**src/rtl/window_scan_ctrl_if.sv**
```systemverilog
`default_nettype none
// +----------------------------------------------------------------------------+
// | window_scan_ctrl_if : pixel handshake + line-buffer/extractor strobes      |
// | Revision: 1.0                                                              |
// +----------------------------------------------------------------------------+
interface window_scan_ctrl_if #(
    parameter int WIDTH  = 32,
    parameter int HEIGHT = 32
) ();
    logic                      pix_valid;
    logic                      pix_ready;
    logic                      win_ready;
    logic                      buf_wr_en;
    logic [$clog2(WIDTH)-1:0]  buf_col;
    logic [$clog2(HEIGHT)-1:0] buf_row;
    logic                      buf_valid;
    logic                      in_row2_cond;

    modport master (
        input  pix_valid, win_ready,
        output pix_ready, buf_wr_en, buf_col, buf_row, buf_valid, in_row2_cond
    );

    modport slave (
        output pix_valid, win_ready,
        input  pix_ready, buf_wr_en, buf_col, buf_row, buf_valid, in_row2_cond
    );
endinterface
`default_nettype wire

```
**src/rtl/window_scan_ctrl.sv**
```systemverilog
`default_nettype none
// +----------------------------------------------------------------------------+
// | window_scan_ctrl : raster-scan sequencer for the 3x3 window datapath       |
// | Optional WSC_WIN_CNT_EN adds the win_cnt handoff counter. Revision: 1.0    |
// +----------------------------------------------------------------------------+
module window_scan_ctrl #(
    parameter int WIDTH       = 32,
    parameter int HEIGHT      = 32,
    parameter int KERNEL_SIZE = 3
) (
    input  wire logic           clk,
    input  wire logic           rstb,
    input  wire logic           start,
    window_scan_ctrl_if.master  bus,
    output logic                busy,
    output logic                frame_done
`ifdef WSC_WIN_CNT_EN
    ,
    output logic [15:0]         win_cnt
`endif
);
    localparam int COL_W = $clog2(WIDTH);
    localparam int ROW_W = $clog2(HEIGHT);

    localparam logic [COL_W-1:0] COL_LAST      = COL_W'(WIDTH - 1);
    localparam logic [ROW_W-1:0] ROW_LAST      = ROW_W'(HEIGHT - 1);
    localparam logic [ROW_W-1:0] ROW_FILL_LAST = ROW_W'(KERNEL_SIZE - 2);
    localparam logic [COL_W-1:0] COL_K         = COL_W'(KERNEL_SIZE - 1);
    localparam logic [ROW_W-1:0] ROW_K         = ROW_W'(KERNEL_SIZE - 1);

    typedef enum logic [1:0] {
        ST_IDLE = 2'd0,
        ST_FILL = 2'd1,
        ST_RUN  = 2'd2,
        ST_DONE = 2'd3
    } state_t;

    state_t           state_q, state_d;
    logic [COL_W-1:0] col_q, col_d;
    logic [ROW_W-1:0] row_q, row_d;
    logic             last_q, last_d;
    logic             buf_wr_en_q, buf_wr_en_d;
    logic [COL_W-1:0] buf_col_q, buf_col_d;
    logic [ROW_W-1:0] buf_row_q, buf_row_d;
    logic             buf_valid_q, buf_valid_d;
    logic             in_row2_cond_q, in_row2_cond_d;

    logic             scanning;
    logic             pix_ready;
    logic             accept;
    logic             pix_last;

    assign scanning  = (state_q == ST_FILL) || (state_q == ST_RUN);
    // last_q blocks new pixels while the final window waits for the extractor
    assign pix_ready = scanning && !last_q && (!buf_valid_q || bus.win_ready);
    assign accept    = bus.pix_valid && pix_ready;
    assign pix_last  = (row_q == ROW_LAST) && (col_q == COL_LAST);

    always_comb begin
        state_d        = state_q;
        col_d          = col_q;
        row_d          = row_q;
        last_d         = last_q;
        buf_wr_en_d    = 1'b0;
        buf_col_d      = buf_col_q;
        buf_row_d      = buf_row_q;
        buf_valid_d    = buf_valid_q;
        in_row2_cond_d = in_row2_cond_q;

        if (bus.win_ready) begin
            buf_valid_d = 1'b0;
        end

        if (accept) begin
            buf_wr_en_d    = 1'b1;
            buf_col_d      = col_q;
            buf_row_d      = row_q;
            buf_valid_d    = 1'b1;
            in_row2_cond_d = (row_q >= ROW_K) && (col_q >= COL_K);
            if (col_q == COL_LAST) begin
                col_d = '0;
                if (!pix_last) begin
                    row_d = row_q + 1'b1;
                end
            end else begin
                col_d = col_q + 1'b1;
            end
        end

        case (state_q)
            ST_IDLE: begin
                if (start) begin
                    state_d = ST_FILL;
                    col_d   = '0;
                    row_d   = '0;
                    last_d  = 1'b0;
                end
            end
            ST_FILL: begin
                if (accept && (row_q == ROW_FILL_LAST) && (col_q == COL_LAST)) begin
                    state_d = ST_RUN;
                end
            end
            ST_RUN: begin
                if (accept && pix_last) begin
                    last_d = 1'b1;
                end
                if (last_q && buf_valid_q && bus.win_ready) begin
                    state_d = ST_DONE;
                    last_d  = 1'b0;
                end
            end
            ST_DONE: begin
                state_d = ST_IDLE;
            end
            default: begin
                state_d = ST_IDLE;
            end
        endcase
    end

    always_ff @(posedge clk or negedge rstb) begin
        if (!rstb) begin
            state_q        <= ST_IDLE;
            col_q          <= '0;
            row_q          <= '0;
            last_q         <= 1'b0;
            buf_wr_en_q    <= 1'b0;
            buf_col_q      <= '0;
            buf_row_q      <= '0;
            buf_valid_q    <= 1'b0;
            in_row2_cond_q <= 1'b0;
        end else begin
            state_q        <= state_d;
            col_q          <= col_d;
            row_q          <= row_d;
            last_q         <= last_d;
            buf_wr_en_q    <= buf_wr_en_d;
            buf_col_q      <= buf_col_d;
            buf_row_q      <= buf_row_d;
            buf_valid_q    <= buf_valid_d;
            in_row2_cond_q <= in_row2_cond_d;
        end
    end

`ifdef WSC_WIN_CNT_EN
    logic [15:0] win_cnt_q, win_cnt_d;

    always_comb begin
        win_cnt_d = win_cnt_q;
        if ((state_q == ST_IDLE) && start) begin
            win_cnt_d = '0;
        end else if (buf_valid_q && in_row2_cond_q && bus.win_ready) begin
            win_cnt_d = win_cnt_q + 16'd1;
        end
    end

    always_ff @(posedge clk or negedge rstb) begin
        if (!rstb) begin
            win_cnt_q <= '0;
        end else begin
            win_cnt_q <= win_cnt_d;
        end
    end

    assign win_cnt = win_cnt_q;
`endif

    assign bus.pix_ready    = pix_ready;
    assign bus.buf_wr_en    = buf_wr_en_q;
    assign bus.buf_col      = buf_col_q;
    assign bus.buf_row      = buf_row_q;
    assign bus.buf_valid    = buf_valid_q;
    assign bus.in_row2_cond = in_row2_cond_q;
    assign busy             = scanning;
    assign frame_done       = (state_q == ST_DONE);
endmodule
`default_nettype wire

```
**src/flat_wrapper.sv**
```systemverilog
// flat-port wrapper written by rule: the top's interface ports become plain ports
module window_scan_ctrl_flat 
#(
    parameter int WIDTH       = 32,
    parameter int HEIGHT      = 32,
    parameter int KERNEL_SIZE = 3
)
  (clk, rstb, start, busy, frame_done, bus_pix_valid, bus_win_ready, bus_pix_ready, bus_buf_wr_en, bus_buf_col, bus_buf_row, bus_buf_valid, bus_in_row2_cond);
  window_scan_ctrl_if #(.WIDTH(WIDTH), .HEIGHT(HEIGHT)) bus_i ();
  input  wire logic clk;
  input  wire logic rstb;
  input  wire logic start;
  output logic busy;
  output logic frame_done;
  input wire logic [$bits(bus_i.pix_valid)-1:0] bus_pix_valid;
  input wire logic [$bits(bus_i.win_ready)-1:0] bus_win_ready;
  output wire logic [$bits(bus_i.pix_ready)-1:0] bus_pix_ready;
  output wire logic [$bits(bus_i.buf_wr_en)-1:0] bus_buf_wr_en;
  output wire logic [$bits(bus_i.buf_col)-1:0] bus_buf_col;
  output wire logic [$bits(bus_i.buf_row)-1:0] bus_buf_row;
  output wire logic [$bits(bus_i.buf_valid)-1:0] bus_buf_valid;
  output wire logic [$bits(bus_i.in_row2_cond)-1:0] bus_in_row2_cond;
  assign bus_i.pix_valid = bus_pix_valid;
  assign bus_i.win_ready = bus_win_ready;
  assign bus_pix_ready = bus_i.pix_ready;
  assign bus_buf_wr_en = bus_i.buf_wr_en;
  assign bus_buf_col = bus_i.buf_col;
  assign bus_buf_row = bus_i.buf_row;
  assign bus_buf_valid = bus_i.buf_valid;
  assign bus_in_row2_cond = bus_i.in_row2_cond;
  window_scan_ctrl #(.WIDTH(WIDTH), .HEIGHT(HEIGHT), .KERNEL_SIZE(KERNEL_SIZE)) u_core (.clk(clk), .rstb(rstb), .start(start), .bus(bus_i), .busy(busy), .frame_done(frame_done));
endmodule
```
**config.mk**
```make
export PLATFORM = ihp-sg13g2
export DESIGN_NAME = window_scan_ctrl_flat
export DESIGN_NICKNAME = d
export VERILOG_FILES = /design/src/rtl/window_scan_ctrl_if.sv /design/src/rtl/window_scan_ctrl.sv /design/src/flat_wrapper.sv
export SDC_FILE = /design/constraint.sdc
export NUM_CORES = 1
export LEC_CHECK = 0
export ABC_AREA = 1
export CAP_MARGIN = 20
export CORE_AREA = 18 18 81 84
export DETAILED_ROUTE_END_ITERATION = 12
export DIE_AREA = 0 0 99 102
export DONT_BUFFER_PORTS = 1
export GPL_TIMING_DRIVEN = 0
export PLACE_DENSITY = 0.73
export SYNTH_ARGS = -nofsm -noshare
export SYNTH_HDL_FRONTEND = slang
export SYNTH_SLANG_ARGS = --single-unit
```
**constraint.sdc**
```tcl
create_clock -name clk -period 1.4 [get_ports clk]
set_input_delay 0.07 -clock clk [delete_from_list [all_inputs] [get_ports clk]]
set_output_delay 0.07 -clock clk [all_outputs]
set_load 0.02 [all_outputs]
```
**ihp-sg13g2_excerpts/config.mk**
```make
# Some lines of ihp-sg13g2/config.mk
# A value set with ?= is a default, which the design's own settings replace.
export DONT_USE_CELLS += \
sg13g2_lgcp_1 \
sg13g2_sighold \
sg13g2_slgcp_1 \
sg13g2_dfrbp_2
export IO_PLACER_V ?= Metal2
export IO_PLACER_H ?= Metal3
export CORE_MARGIN ?= 17.5
export PLACE_DENSITY ?= 0.65
export MIN_ROUTING_LAYER    ?= Metal2
export MAX_ROUTING_LAYER    ?= Metal5
```
**ihp-sg13g2_excerpts/tech.lef**
```lef
# Some lines of ihp-sg13g2/lef/sg13g2_tech.lef
LAYER Metal1
  TYPE ROUTING ;
  DIRECTION HORIZONTAL ;
  PITCH 0.42 ;
  WIDTH 0.16 ;
END Metal1
LAYER Metal2
  TYPE ROUTING ;
  DIRECTION VERTICAL ;
  PITCH 0.48 ;
  WIDTH 0.20 ;
END Metal2
LAYER Metal3
  TYPE ROUTING ;
  DIRECTION HORIZONTAL ;
  PITCH 0.42 ;
  WIDTH 0.20 ;
END Metal3
LAYER Metal4
  TYPE ROUTING ;
  DIRECTION VERTICAL ;
  PITCH 0.48 ;
  WIDTH 0.20 ;
END Metal4
LAYER Metal5
  TYPE ROUTING ;
  DIRECTION HORIZONTAL ;
  PITCH 0.42 ;
  WIDTH 0.20 ;
END Metal5
# Some lines of ihp-sg13g2/lef/sg13g2_stdcell.lef
SITE CoreSite
  CLASS CORE ;
  SIZE 0.48 BY 3.78 ;
END CoreSite
```
**ihp-sg13g2_excerpts/setRC.tcl**
```tcl
# Some lines of ihp-sg13g2/setRC.tcl
# Resistance in kohm and capacitance in pF, per um of wire. Final timing uses extracted values instead.
set_layer_rc -layer Metal2 -resistance 2.53519E-03 -capacitance 1.69121E-04
set_layer_rc -layer Metal3 -resistance 1.54329E-03 -capacitance 1.82832E-04
set_layer_rc -layer Metal4 -resistance 6.31424E-04 -capacitance 1.66454E-04
set_layer_rc -layer Metal5 -resistance 6.84051E-04 -capacitance 8.57431E-05
set_wire_rc -signal -resistance 2.07259E-03 -capacitance 1.73072E-04
set_wire_rc -clock -resistance 2.48603E-03 -capacitance 1.44812E-04
```
**ihp-sg13g2_excerpts/cells.lib**
```liberty
/* An excerpt, not the whole library; the values are those that the flow read. It holds, for a
   selection of cell families, the type with the most instances after synthesis (run 1). It also
   covers part of the worst setup path after layout (run 1). Delay tables are given for some arcs of
   that path, cut to the rows and columns near its slews and loads. Where several tables fit an
   arc's edges, the slowest sets its delay; tables that set no delay on this path are left out. The
   other tables are samples, cut to their first index points. Everything else is left out. */
/* ihp-sg13g2/lib/sg13g2_stdcell_typ_1p20V_25C.lib */
library (sg13g2_stdcell_typ_1p20V_25C) {
  delay_model : table_lookup;
  capacitive_load_unit (1,pf);
  leakage_power_unit : "1pW";
  time_unit : "1ns";
  voltage_unit : "1V";
  input_threshold_pct_fall : 50;
  input_threshold_pct_rise : 50;
  nom_temperature : 25;
  nom_voltage : 1.2;
  output_threshold_pct_fall : 50;
  output_threshold_pct_rise : 50;
  slew_lower_threshold_pct_fall : 20;
  slew_lower_threshold_pct_rise : 20;
  slew_upper_threshold_pct_fall : 80;
  slew_upper_threshold_pct_rise : 80;
  operating_conditions (sg13g2_stdcell_typ_1p20V_25C) {
    process : 1;
    temperature : 25;
    voltage : 1.2;
  }
  lu_table_template (TIMING_DELAY_7x7ds1) {
    variable_1 : input_net_transition;
    variable_2 : total_output_net_capacitance;
  }
  power_lut_template (passive_POWER_7x1ds1) {
    variable_1 : input_transition_time;
  }
  cell (sg13g2_a21oi_1) {
    area : 9.072;
    pin (Y) {
      direction : "output";
      function : "!((A1*A2)+B1)";
      timing () {
        related_pin : "A1";
        timing_sense : negative_unate;
        timing_type : combinational;
        cell_rise (TIMING_DELAY_7x7ds1) {
          index_1 ("0.0186, 0.0966, 0.174, 0.3294");
          index_2 ("0.001, 0.0234");
          values ( \
            "0.0469102, 0.178703", \
            "0.0726478, 0.211162", \
            "0.0867366, 0.238452", \
            "0.104241, 0.286579" \
          );
        }
      }
    }
    pin (A1) {
      direction : "input";
      capacitance : 0.00301392;
    }
    pin (A2) {
      direction : "input";
      capacitance : 0.00304949;
    }
    pin (B1) {
      direction : "input";
      capacitance : 0.00287829;
    }
  }
  cell (sg13g2_buf_4) {
    area : 14.5152;
    pin (X) {
      direction : "output";
      function : "A";
      timing () {
        related_pin : "A";
        timing_sense : positive_unate;
        timing_type : combinational;
        cell_fall (TIMING_DELAY_7x7ds1) {
          index_1 ("0.0186, 0.0966");
          index_2 ("0.001, 0.0936, 0.156");
          values ( \
            "0.0624446, 0.126646, 0.162059", \
            "0.0998451, 0.165055, 0.200625" \
          );
        }
      }
    }
    pin (A) {
      direction : "input";
      capacitance : 0.00370215;
    }
  }
  cell (sg13g2_dfrbpq_1) {
    area : 48.9888;
    cell_leakage_power : 510.516;
    pin (Q) {
      direction : "output";
      function : "IQ";
    }
    pin (CLK) {
      direction : "input";
      capacitance : 0.00276968;
      internal_power () {
        rise_power (passive_POWER_7x1ds1) {
          index_1 ("0.0186, 0.0966");
          values ( \
            "0.0110468, 0.0106605" \
          );
        }
      }
    }
    pin (D) {
      direction : "input";
      capacitance : 0.00141962;
    }
    pin (RESET_B) {
      direction : "input";
      capacitance : 0.00508666;
    }
    ff (IQ,IQN) {
      clear : "RESET_B'";
      clocked_on : "CLK";
      next_state : "D";
    }
  }
  cell (sg13g2_inv_1) {
    area : 5.4432;
    cell_leakage_power : 63.0032;
    pin (Y) {
      direction : "output";
      function : "!(A)";
    }
    pin (A) {
      direction : "input";
      capacitance : 0.00286745;
    }
  }
  cell (sg13g2_nand2_1) {
    area : 7.2576;
    cell_leakage_power : 81.2456;
    pin (Y) {
      direction : "output";
      function : "!(A*B)";
    }
    pin (A) {
      direction : "input";
      capacitance : 0.00288593;
    }
    pin (B) {
      direction : "input";
      capacitance : 0.00297812;
    }
  }
  cell (sg13g2_nand3_1) {
    area : 9.072;
    pin (Y) {
      direction : "output";
      function : "!(A*B*C)";
      timing () {
        related_pin : "B";
        timing_sense : negative_unate;
        timing_type : combinational;
        cell_fall (TIMING_DELAY_7x7ds1) {
          index_1 ("0.0186, 0.0966, 0.174");
          index_2 ("0.001, 0.0234, 0.039");
          values ( \
            "0.0533148, 0.188643, 0.281644", \
            "0.0793009, 0.223065, 0.316535", \
            "0.0964369, 0.254611, 0.349713" \
          );
        }
      }
    }
    pin (A) {
      direction : "input";
      capacitance : 0.00287977;
    }
    pin (B) {
      direction : "input";
      capacitance : 0.00300949;
    }
    pin (C) {
      direction : "input";
      capacitance : 0.00297917;
    }
  }
  cell (sg13g2_nor2_1) {
    area : 7.2576;
    cell_leakage_power : 82.9235;
    pin (Y) {
      direction : "output";
      function : "!(A+B)";
    }
    pin (A) {
      direction : "input";
      capacitance : 0.00304068;
    }
    pin (B) {
      direction : "input";
      capacitance : 0.00291906;
    }
  }
  cell (sg13g2_xnor2_1) {
    area : 14.5152;
    pin (Y) {
      direction : "output";
      function : "!(A^B)";
      timing () {
        related_pin : "B";
        timing_sense : positive_unate;
        timing_type : combinational;
        when : "A";
        cell_fall (TIMING_DELAY_7x7ds1) {
          index_1 ("0.0186, 0.0966");
          index_2 ("0.001, 0.0234");
          values ( \
            "0.0719399, 0.16319", \
            "0.103958, 0.197621" \
          );
        }
      }
    }
    pin (A) {
      direction : "input";
      capacitance : 0.00562179;
    }
    pin (B) {
      direction : "input";
      capacitance : 0.00508831;
    }
  }
}
```
Word level (Yosys, flattened, before mapping). Index checks and enable logic that the tools add are counted.

Bits in registers: 26. Input port bits: 5. Output and inout bits: 16.

Add/sub/neg operators: 2. $lt $le $gt $ge: 2. Equality and inequality tests: 10. Muxes and demuxes: 20. Reduce and logical (&&, ||, !) cells: 19.

Operators with widths (count): 2-to-1 mux 5 bit (9); adder 5 x 1 -> 5 bit (second input constant) (2); == test 5 bit (second input constant) (2); greater-or-equal comparator 5 x 2 -> 1 bit (second input constant) (2); logical AND 1 bit (10); case mux 2 bit (4 select lines) (1); 2-to-1 mux 1 bit (6); 2-to-1 mux 2 bit (3); inequality test 2 bit (second input constant) (3); AND reduction 3 bit (2); == test 5 x 1 -> 1 bit (second input constant) (1); == test 2 bit (second input constant) (2); nonzero test 2 bit (2); inequality test 3 bit (second input constant) (1); == test 2 x 1 -> 1 bit (second input constant) (1); zero test 1 bit (2); zero test 2 bit (1); logical OR 1 bit (2); case mux 1 bit (2 select lines) (1).

Depth between registers and ports, before layout. Gate-level depths: netlist (run 1).

Word-level depth: 9. Gate-level depth with buffers: 10. Gate-level depth less buffers: 10.

Least setup slack after synthesis (run 1). OpenSTA, ideal clock, no wires.

Path kind: flip-flop to flip-flop. Start: register u_core.buf_valid_q, in the netlist u_core.bus.buf_valid. End: register u_core.row_q[2]. Library setup time: 0.142 ns. Arrival: 1.052 ns. Required time: 1.258 ns. Slack: 0.206 ns. Cell stages (with the launch flop): 9. Cells stage by stage: dfrbpq_1 > nand2_1 > nand2_1 > nor2_2 > nand3_1 > nor3_2 > nand3_1 > nand2_1 > a21oi_1.

Cells in the longest elaborated chain, start to end: 7.

Ends and longest elaborated chain: start: declaration (line window_scan_ctrl.sv:45) `logic buf_valid_q, buf_valid_d;`; start signal: assignment (line window_scan_ctrl.sv:141) `buf_valid_q <= buf_valid_d;`; zero test 1 bit * (line window_scan_ctrl.sv:55) `assign pix_ready = scanning && !last_q && (!buf_valid_q || bus.win_ready);`; logical OR 1 bit * (line window_scan_ctrl.sv:55); logical AND 1 bit * (line window_scan_ctrl.sv:55); via bus_pix_ready (line flat_wrapper.sv:17) `output wire logic [$bits(bus_i.pix_ready)-1:0] bus_pix_ready;`; logical AND 1 bit * (line window_scan_ctrl.sv:56) `assign accept = bus.pix_valid && pix_ready;`; 2-to-1 mux 5 bit * (line window_scan_ctrl.sv:74) `if (accept) begin`; 2-to-1 mux 5 bit (line window_scan_ctrl.sv:92) `if (start) begin`; 2-to-1 mux 5 bit * (line window_scan_ctrl.sv:90) `case (state_q)`; via u_core.row_d[2] (line window_scan_ctrl.sv:40) `logic [ROW_W-1:0] row_q, row_d;`; end signal: assignment (line window_scan_ctrl.sv:136) `row_q <= row_d;`; end: declaration (line window_scan_ctrl.sv:40).

Mark *: on every way through the listed nets, which the timed path passes. The rest lies on a longest branch. A chain may end at the register's enable or synchronous reset.

Worst setup path after layout (run 1).
Start: register u_core.state_q[1]. End: register u_core.last_q.

Cells in the longest elaborated chain, start to end: 8. Elaborated cells on any way between the ends: 13.

Ends and longest elaborated chain: start: declaration (line window_scan_ctrl.sv:38) `state_t state_q, state_d;`; start signal: assignment (line window_scan_ctrl.sv:134) `state_q <= state_d;`; == test 2 x 1 -> 1 bit or == test 2 bit (tied branches) (line window_scan_ctrl.sv:53) `assign scanning = (state_q == ST_FILL) || (state_q == ST_RUN);`; logical OR 1 bit * (line window_scan_ctrl.sv:53); logical AND 1 bit * (2 in series) (line window_scan_ctrl.sv:55); via bus_pix_ready (line flat_wrapper.sv:17); logical AND 1 bit * (line window_scan_ctrl.sv:56); logical AND 1 bit * (line window_scan_ctrl.sv:105) `if (accept && pix_last) begin`; inequality test 3 bit (no line) *; AND reduction 3 bit (no line) *; end signal: assignment (line window_scan_ctrl.sv:137) `last_q <= last_d;`; end: declaration (line window_scan_ctrl.sv:41) `logic last_q, last_d;`.

Marked as above.

Use of the excerpt's cells after synthesis (run 1).
Instances and area: dfrbpq_1 (count 26, area of all instances 1273.7 um^2); nand2_1 (count 26, area of all instances 188.7 um^2); inv_1 (count 20, area of all instances 108.9 um^2); nor2_1 (count 11, area of all instances 79.8 um^2); nand3_1 (count 7, area of all instances 63.5 um^2); a21oi_1 (count 5, area of all instances 45.4 um^2); xnor2_1 (count 2, area of all instances 29.0 um^2); other types (12) (count 34, area of all instances 333.8 um^2); total (count 131, area of all instances 2122.8 um^2).

Slew, load and delay along the final worst setup path (run 1). Loads are pin plus wire capacitance. Wire resistance can move a delay away from a plain table lookup.

Path kind: flip-flop to flip-flop. Clock arrival at the launching flip-flop: 0.2081 ns.

Arcs: dfrbpq_2 (pins CLK to Q, edge in and out rise to fall, input wire delay 0.0000 ns, input transition 0.0802 ns, load capacitance 0.0254 pF, arc delay 0.2295 ns, output arrival 0.4376 ns); xnor2_1 (pins B to Y, edge in and out fall to fall, input wire delay 0.0002 ns, input transition 0.0513 ns, load capacitance 0.0106 pF, arc delay 0.1249 ns, output arrival 0.5627 ns); nor2_2 (pins A to Y, edge in and out fall to rise, input wire delay 0.0001 ns, input transition 0.0807 ns, load capacitance 0.0324 pF, arc delay 0.1566 ns, output arrival 0.7193 ns); nand3_1 (pins B to Y, edge in and out rise to fall, input wire delay 0.0005 ns, input transition 0.1481 ns, load capacitance 0.0050 pF, arc delay 0.1182 ns, output arrival 0.8380 ns); buf_4 (pins A to X, edge in and out fall to fall, input wire delay 0.0000 ns, input transition 0.0780 ns, load capacitance 0.0230 pF, arc delay 0.1063 ns, output arrival 0.9443 ns); nor3_2 (pins B to Y, edge in and out fall to rise, input wire delay 0.0003 ns, input transition 0.0330 ns, load capacitance 0.0084 pF, arc delay 0.1026 ns, output arrival 1.0472 ns); buf_2 (pins A to X, edge in and out rise to rise, input wire delay 0.0001 ns, input transition 0.0935 ns, load capacitance 0.0169 pF, arc delay 0.1166 ns, output arrival 1.1639 ns); nand4_1 (pins A to Y, edge in and out rise to fall, input wire delay 0.0003 ns, input transition 0.0468 ns, load capacitance 0.0096 pF, arc delay 0.1360 ns, output arrival 1.3002 ns); a21oi_1 (pins A1 to Y, edge in and out fall to rise, input wire delay 0.0002 ns, input transition 0.1393 ns, load capacitance 0.0022 pF, arc delay 0.0885 ns, output arrival 1.3889 ns).

Arrival: 1.3889 ns. Required time: 1.4880 ns. Slack: 0.0992 ns.

==> flow_summary.yaml, run 1 <==
route:
  drc: 0
  drtAntennaViolNets: 0
  vias_per_cell: 6.12
  vias: 918
  drt-metal2-wl_microns: 1970
  wl_microns: 3540
  wl_metal3_microns: 1520
  first_pass_iters: 4
  wl_per_cell_microns: 23.6
  drt_iter0_drc: 66
  route.metal4.wl_microns: 45
sta:
  drv_slew: 0
  finalCriticalPeriod_ns: 1.30
  timing.fmax_mhz: 769
  drv_fanout: 0
  hold_viol_final: 0
  tightestPinTransition_ns: 0.226
  fin_skew_ns: 0.0115
  finalSetupViolCount: 0
  holdWs_ns: 0.0299
  post-route-period-util: 0.929
  max_slew_margin: 0.910
synth:
  synth_top_area_frac: 0.600
  yosys_warnings: 1
  syn-instance-count: 131
  yosysTopAreaCell: "dfrbpq_1"
  synth.area.top_cells: "dfrbpq_1 (60%), nand2_1 (8.9%), inv_1 (5.1%), o21ai_1 (4.3%), nor3_1 (3.8%)"
  ys_seq_elements: 26
  syn_nets: 136
  yosysUniqueCellTypes: 19
  syn-cell-area_sq_um: 2120
  seq_area_frac_synth: 0.600
  syn_area_per_cell_sq_um: 16.2
grt:
  grt_max_degree: 27
  grt_pass1_wl_microns: 5660
  track_usage: 0.0514
  grt_pass1_vias: 932
  overflow: 0
  antenna_found_initial: 0
layout:
  post-route-util: 0.574
  fin_nets: 155
  fillCellCount: 222
  syn2layout_area_growth_pct: 8.38
  layout_common_cells: "nand2_1 (26), dfrbpq_1 (23), inv_1 (22)"
  layout_commonest_cell: "nand2_1"
  layout-drive-gt1-share: 0.100
  n_antenna_cell: 0
floorplan:
  die_w_microns: 99
  taps: 0
  num_io_pins: 21
  fp-row-count: 17
  die-area_sq_um: 10100
  initial_utilization: 0.529
  die_y_microns: 102
  core_sq_um: 4010
power:
  leakagePower_nw: 115
  p_int_mw: 1.66
  p_switching_mw: 0.703
  switching_share: 0.297
  power_density_nw_per_um2: 1030
  vdd_drop_max_v: 0.0115
  clkPwrFrac: 0.096
  p_seq_frac: 0.678
  pwr-share-comb: 0.227
placement:
  routabilityCongestion: 0.484
  dp_hpwl_microns: 2580
  portBuffers: 0
critical_path:
  endpoint_kind: "flop"
  worstPathArrival_ns: 1.39
  rr_worst_depth: 8
  critPathRequiredTime_ns: 1.49
  crit_type: "reg -> reg"
  worstPathMaxFanout: 6
  start_kind: "flop"
worst_hold_path:
  min_path_type: "in -> reg"
  worstHoldPathCells: 2
clock_network:
  cts_root_buffer: "buf_2"
  cts_tree: "done"
  cts.clk_slew.worst_paths_ns: 0.08
  clock_path_buffers: 2
  clk_latency_ns: 0.21
  ctsHtreeMaxLevel: 2
  numCtsBuffers: 5
  numClockSinks: 26
run:
  max_cap_viol_count: 0
run_status:
  status: "completed"
-- layer usage --
| metal | GRT usage | up-vias | part of all wire |
|---|---|---|---|
| Metal1 | - | 482 | - |
| Metal2 | 0.136 | 422 | 0.56 |
| Metal3 | 0.0747 | 14 | 0.43 |
| Metal4 | 0.000940 | 0 | 0.013 |
| Metal5 | 0 | - | 0 |
-- metrics by stage --
| stage | cells | area [sq um] | worst slack, ns | setup TNS, ns | power (mW) |
|---|---|---|---|---|---|
| 6_report | 150 | 2300 | 0.0992 | 0 | 2.37 |
| 5_1_grt | 150 | 2300 | -0.0266 | -0.0638 | 2.50 |
| 4_1_cts | 145 | 2250 | 0.0145 | 0 | 2.37 |
| 3_5_place_dp | 134 | 2140 | -0.0128 | -0.0213 | 2.14 |
| 3_3_place_gp | 131 | 2120 | -0.0173 | -0.0219 | 2.10 |
| 2_1_floorplan | 131 | 2120 | 0.206 | 0 | 1.98 |
-- cell type report --
cell class	instances	area, sq um	area share
Multi-Input combinational cell	83	726	0.315
Clock buffer	5	45.4	0.0197
Timing Repair Buffer	12	116	0.0505
Sequential cell	26	1280	0.556
Inverter	20	109	0.0473
Buffer	2	14.5	0.00631
Clock inverter	2	10.9	0.00473
-- repair_timing --
action / in CTS / in global routing
setup endpoints to repair: 3 / 9
pin swaps: 1 / 2
resized for setup: 0 / 4
cloned: 0 / 0
hold buffers: 2 / 0
setup buffers: 2 / 1
endpoints found under the hold margin: 27 / 0
-- power groups by stage --
stage	Sequential, mW	Combinational (mW)	Clock [mW]
floorplan	1.58	0.400	0
global placement	1.62	0.478	0
detailed placement	1.63	0.508	0
CTS	1.61	0.523	0.235
global route	1.63	0.612	0.260
finish	1.61	0.536	0.226
-- worst max-delay path, cell delays in order, from the launching register on --
cell	delay [ns]
dfrbpq_2	0.23
xnor2_1	0.12
nor2_2	0.16
nand3_1	0.12
buf_4	0.11
nor3_2	0.10
buf_2	0.12
nand4_1	0.14
a21oi_1	0.09
-- final timing paths --
kind / start / endpoint / slack (ns)
min reg2reg: u_core.col_q[4] / u_core.col_q[4] / 0.32
max: u_core.state_q[1] / u_core.last_q / 0.1
min in group asynchronous: rstb / u_core.row_q[1] / 0.52
max reg2reg: u_core.state_q[1] / u_core.last_q / 0.1
max in group asynchronous: rstb / u_core.bus.buf_row[0] / 0.58
min: bus_pix_valid / u_core.bus.buf_wr_en / 0.03
-- synth_stat cells --
| master | count |
|---|---|
| nand3b_1 | 2 |
| nor2_2 | 2 |
| a21oi_1 | 5 |
| inv_1 | 20 |
| nor4_1 | 1 |
| dfrbpq_1 | 26 |
| and2_1 | 1 |
| nand4_1 | 2 |
| xnor2_1 | 2 |
| o21ai_1 | 10 |
| nand3_1 | 7 |
| nor3_1 | 9 |
| a21o_1 | 1 |
| nand2_1 | 26 |
| nor2_1 | 11 |
| nor3_2 | 1 |
| nand2b_1 | 2 |
| buf_1 | 2 |
| nand2_2 | 1 |
-- sequential cells by signal, summed over array words and instances, names as in the netlist --
| signal | cells |
|---|---|
| u_core.bus.buf_col | 5 |
| u_core.bus.buf_row | 5 |
| u_core.bus.buf_valid | 1 |
| u_core.bus.buf_wr_en | 1 |
| u_core.bus.in_row2_cond | 1 |
| u_core.col_q | 5 |
| u_core.last_q | 1 |
| u_core.row_q | 5 |
| u_core.state_q | 2 |
-- cells by family (layout without fill, tap and decap cells) --
| logic type | Yosys count | in the layout | synth area share |
|---|---|---|---|
| AND/OR/NAND/NOR | 65 | 65 | 0.258 |
| flip-flops | 26 | 26 | 0.600 |
| buffers and inverters | 22 | 41 | 0.0581 |
| AO/OA/AOI/OAI | 16 | 16 | 0.0701 |
| XOR/XNOR | 2 | 2 | 0.0137 |
No activity file was read; power rests on OpenSTA's default activity.
==> inputs of run 2 (changes only) <==
--- a/config.mk
+++ b/config.mk
@@ -13,6 +13,7 @@
 export DONT_BUFFER_PORTS = 1
 export GPL_TIMING_DRIVEN = 0
 export PLACE_DENSITY = 0.73
+export SKIP_CTS_REPAIR_TIMING = 1
 export SYNTH_ARGS = -nofsm -noshare
 export SYNTH_HDL_FRONTEND = slang
 export SYNTH_SLANG_ARGS = --single-unit
==> constraint.sdc (replaced) <==
create_clock -name clk -period 1.4 [get_ports clk]
set_input_delay 0.21 -clock clk [delete_from_list [all_inputs] [get_ports clk]]
set_output_delay 0.21 -clock clk [all_outputs]
set_load 0.02 [all_outputs]
==> run 2 against run 1 <==
Hold slack better by 0.060 ns. Highest routed layer unchanged. Via count down 1.4%. Count of clock-buffer cells in the layout unchanged. Sequential power about the same. Design area down 1.1%. Sequential cell count unchanged. Clock skew about the same. Critical endpoint unchanged. Global-route usage down 0.052 points. Sequential share of layout area up 0.62 points. Utilization down 0.63 points. Register-to-register slack worse by 0.05 ns. Largest cell class unchanged. Critical path depth down 2.
==> flow_summary.yaml, run 2 (synthesis results as in run 1) <==
route:
  drt_iter0_drc: 40
  drc: 0
  drtAntennaViolNets: 0
  wl_per_cell_microns: 23.0
  wl_microns: 3430
  vias: 905
  vias_per_cell: 6.07
  first_pass_iters: 4
sta:
  max_slew_margin: 0.904
  finalSetupViolCount: 0
  hold_viol_final: 0
  tns_ns: 0
  rsz0062_at_grt: "true"
  drv_slew: 0
  post-route-period-util: 0.964
  worst_slack_ns: 0.0510
  tightestPinTransition_ns: 0.240
  timing.fmax_mhz: 741
  drv_fanout: 0
  finalCriticalPeriod_ns: 1.35
  holdWs_ns: 0.0901
  fin_skew_ns: 0.0116
critical_path:
  r2r_slack_ns: 0.05
  path_cells: "xnor2_1 -> nor2_2 -> nand3_1 -> nor3_2 -> nand4_1 -> a21oi_1"
  reg2reg_to: "u_core.last_q"
  critPathRequiredTime_ns: 1.49
  worstPathMaxFanout: 6
  cp_top_family: "simple AND/OR/NAND/NOR gates"
  endpoint_kind: "flop"
  start_kind: "flop"
  worstPathArrival_ns: 1.43
  slowest_stage: "nor3_2"
  crit_buf_inv: 0
  reg2reg_from: "u_core.state_q[1]"
  crit_path_max_incr_delay_ns: 0.25
  crit_type: "reg -> reg"
  rr_worst_depth: 6
placement:
  portBuffers: 0
  dp_worst_setup_slack_ns: -0.0128
  dp_hpwl_microns: 2580
  placed_cells: 134
  post_dp_cell_area_sq_um: 2140
  routabilityCongestion: 0.484
power:
  power_mw: 2.38
  vdd_drop_max_v: 0.00804
  p_int_mw: 1.67
  switching_share: 0.296
  p_switching_mw: 0.703
  power_density_nw_per_um2: 1040
  pwr-share-comb: 0.232
  p_seq_frac: 0.672
  leakagePower_nw: 115
  clkPwrFrac: 0.096
clock_network:
  ctsHtreeMaxLevel: 2
  numCtsBuffers: 5
  cts_tree: "done"
  numClockSinks: 26
  cts.clk_slew.worst_paths_ns: 0.08
  clk_latency_ns: 0.21
  clock_path_buffers: 2
  cts_root_buffer: "buf_2"
layout:
  fillCellCount: 226
  syn2layout_area_growth_pct: 7.18
  fin_area_sq_um: 2280
  layout_common_cells: "nand2_1 (25), dfrbpq_1 (23), inv_1 (22)"
  stdcell_count: 149
  post-route-util: 0.567
  n_antenna_cell: 0
  fin_nets: 154
  layout_commonest_cell: "nand2_1"
  layout-drive-gt1-share: 0.0940
grt:
  track_usage: 0.0509
  grt_use_metal4: 0.000940
  busiest_layer: "Metal2"
  use_metal2: 0.132
  antenna_found_initial: 0
  grt_pass1_vias: 914
  overflow: 0
  use_metal3: 0.0762
  grt_max_degree: 27
  grt_pass1_wl_microns: 5590
floorplan:
  num_io_pins: 21
  initial_utilization: 0.529
  die_y_microns: 102
  die-area_sq_um: 10100
  fp-row-count: 17
  taps: 0
  die_w_microns: 99
  core_sq_um: 4010
run_status:
  status: "completed"
run:
  max_cap_viol_count: 0
worst_hold_path:
  min_path_type: "in -> async"
run 2: changes by cell type in the layout (fill, tap and decap cells not counted):
cell	delta
buf_1	+4
buf_2	-2
dlygate4sd3_1	-2
buf_4	-1
nand2_1	-1
nand2_2	+1
nor3_1	-1
nor3_2	+1
run 2: worst reg2reg max path: stages (launching register included):
cell      delay, ns
dfrbpq_2       0.22
xnor2_1        0.12
nor2_2         0.16
nand3_1        0.19
nor3_2         0.25
nand4_1        0.18
a21oi_1        0.10
run 2: worst max path at each step:
stage	start	endpoint	slack, ns	cells after the start
2_1_floorplan	u_core.bus.buf_valid	u_core.row_q[2]	0.21	8
3_3_place_gp	u_core.bus.buf_valid	u_core.row_q[2]	-0.02	8
3_5_place_dp	u_core.bus.buf_valid	u_core.last_q	-0.01	7
4_1_cts	u_core.bus.buf_valid	u_core.last_q	-0.04	7
5_1_grt	u_core.state_q[1]	u_core.row_q[3]	-0.08	7
6_report	u_core.state_q[1]	u_core.last_q	0.05	6
run 2: per-layer routing:
layer / vias to the layer above / routed length, microns
Metal1: 478 / -
Metal2: 408 / 1920
Metal3: 19 / 1460
Metal4: 0 / 54
Metal5: - / 0
run 2: power groups by stage:
stage               logic [mW]  registers, mW  clock network, mW
CTS                      0.511           1.61              0.235
finish                   0.551           1.60              0.228
global placement         0.478           1.62                  0
global route             0.628           1.62              0.260
floorplan                0.400           1.58                  0
detailed placement       0.508           1.63                  0
run 2: final cells by class:
cell class	instances	area [sq um]	area share
Inverter	20	109	0.0478
Multi-Input combinational cell	83	737	0.324
Clock buffer	5	45.4	0.0199
Timing Repair Buffer	11	79.8	0.0351
Clock inverter	2	10.9	0.00478
Sequential cell	26	1280	0.562
Buffer	2	14.5	0.00638
==> inputs of run 3 (changes only) <==
--- a/config.mk
+++ b/config.mk
@@ -7,12 +7,10 @@
 export LEC_CHECK = 0
 export ABC_AREA = 1
 export CAP_MARGIN = 20
-export CORE_AREA = 18 18 81 84
+export CORE_UTILIZATION = 45
 export DETAILED_ROUTE_END_ITERATION = 12
-export DIE_AREA = 0 0 99 102
 export DONT_BUFFER_PORTS = 1
 export GPL_TIMING_DRIVEN = 0
-export PLACE_DENSITY = 0.73
 export SKIP_CTS_REPAIR_TIMING = 1
 export SYNTH_ARGS = -nofsm -noshare
 export SYNTH_HDL_FRONTEND = slang
==> run 3 against run 2 <==
Utilization fell by 3.8 points. Clock skew fell by 0.0062 ns. Die area rose by 6.5%. Maximum frequency fell by 0.43%. Sequential cell count did not move. Sequential power barely moved. Largest power group unchanged.
==> flow_summary.yaml, run 3 (synthesis results as in run 1) <==
route:
  route.metal4.wl_microns: 51
  drt-metal2-wl_microns: 1910
  first_pass_iters: 4
  drc: 0
  vias_per_cell: 5.95
  wl_microns: 3510
  drtAntennaViolNets: 0
  vias: 904
  drt_iter0_drc: 52
  routed.top_layer: "Metal4"
  wl_metal3_microns: 1550
  wl_per_cell_microns: 23.1
clock_network:
  clk_latency_ns: 0.20
  cts.clk_slew.worst_paths_ns: 0.08
  cts_tree: "done"
  clock_path_buffers: 2
  ctsHtreeMaxLevel: 2
  numClockSinks: 26
  cts_root_buffer: "buf_2"
  numCtsBuffers: 5
power:
  pwr-share-comb: 0.238
  switching_share: 0.296
  p_switching_mw: 0.709
  leakagePower_nw: 137
  p_int_mw: 1.69
  vdd_drop_max_v: 0.0125
  power_mw: 2.40
  p_seq_frac: 0.667
  clkPwrFrac: 0.095
  power_density_nw_per_um2: 1030
critical_path:
  worstPathArrival_ns: 1.45
  endpoint_kind: "flop"
  worstPathMaxFanout: 5
  start_kind: "flop"
  critPathRequiredTime_ns: 1.49
  crit_type: "reg -> reg"
floorplan:
  fp-row-count: 17
  core_sq_um: 4380
  num_io_pins: 21
  taps: 0
  die_w_microns: 104
  initial_utilization: 0.485
  die_y_microns: 104
  die-area_sq_um: 10800
sta:
  hold_viol_final: 0
  rsz0062_at_grt: "true"
  finalCriticalPeriod_ns: 1.35
  fin_skew_ns: 0.00541
  tightestPinTransition_ns: 0.237
  drv_slew: 0
  finalSetupViolCount: 0
  max_slew_margin: 0.906
  timing.fmax_mhz: 738
  drv_fanout: 0
  post-route-period-util: 0.968
grt:
  grt_max_degree: 27
  grt_pass1_wl_microns: 5670
  antenna_found_initial: 0
  overflow: 0
  track_usage: 0.0491
  grt_pass1_vias: 904
run_status:
  status: "completed"
layout:
  n_antenna_cell: 0
  syn2layout_area_growth_pct: 9.15
  layout_common_cells: "nand2_1 (23), dfrbpq_1 (23), inv_1 (22)"
  layout-drive-gt1-share: 0.112
  stdcell_count: 152
  fin_area_sq_um: 2320
  fin_nets: 157
  post-route-util: 0.529
placement:
  routabilityCongestion: 0.465
  post_dp_cell_area_sq_um: 2140
  placed_cells: 134
  dp_hpwl_microns: 2630
  portBuffers: 0
worst_hold_path:
  min_path_type: "in -> async"
run:
  max_cap_viol_count: 0
-- run 3: cell types whose count changed in the layout (fill, tap and decap cells not counted) --
cell     before  now
buf_1        13   15
nand2_1      25   23
nand2_2       2    4
buf_8         0    1
nor2_1       11   10
nor2_2        2    3
nor3_1        8    9
nor3_2        2    1
-- run 3: worst max-delay path, cell delays in order (launching register included) --
cell,delay [ns]
dfrbpq_2,0.22
xnor2_1,0.12
nor2_2,0.15
nand3_1,0.20
buf_1,0.13
nor3_2,0.11
buf_8,0.10
nand3_1,0.08
nand2_1,0.05
and2_1,0.08
-- run 3: final timing paths --
kind / start / end / slack (ns) / depth (start not counted)
min in group clk: bus_win_ready / u_core.bus.buf_valid / 0.14 / 3
worst min register to register: u_core.col_q[4] / u_core.col_q[4] / 0.30 / 2
worst max-delay path: u_core.state_q[0] / u_core.row_q[3] / 0.05 / 9
worst max register to register: u_core.state_q[0] / u_core.row_q[3] / 0.05 / 9
worst min-delay path: rstb / u_core.state_q[0] / 0.1 / 0
max in group asynchronous: rstb / u_core.bus.buf_col[1] / 1.27 / 0
-- run 3: stage by stage --
step                hold slack (ns)  TNS [ns]  setup WS (ns)
global route                 0.0802    -0.108        -0.0388
CTS                           0.101   -0.0768        -0.0311
finish                       0.0999         0         0.0452
floorplan                     0.264         0          0.206
global placement              0.279   -0.0125        -0.0125
detailed placement            0.286  -0.00920       -0.00587
-- run 3: cell type report --
type / count / area, sq um
fillers: 248 / 2060
flip-flops and latches: 26 / 1280
multi-input cells: 83 / 740
repair buffers: 14 / 118
inverters: 20 / 109
clock buffers: 5 / 45.4
plain buffers: 2 / 14.5
clock inverters: 2 / 10.9
-- run 3: metal layers --
layer   GRT usage  up-vias
Metal3     0.0778       10
Metal5          0        -
Metal1          -      483
Metal4          0        0
Metal2      0.125      411
-- run 3: power by group through the flow --
| stage | Clock (mW) | Sequential, mW | Combinational, mW |
|---|---|---|---|
| 6_report | 0.227 | 1.60 | 0.570 |
| 3_5_place_dp | 0 | 1.63 | 0.516 |
| 2_1_floorplan | 0 | 1.58 | 0.400 |
| 3_3_place_gp | 0 | 1.62 | 0.487 |
| 4_1_cts | 0.233 | 1.61 | 0.520 |
| 5_1_grt | 0.266 | 1.63 | 0.659 |
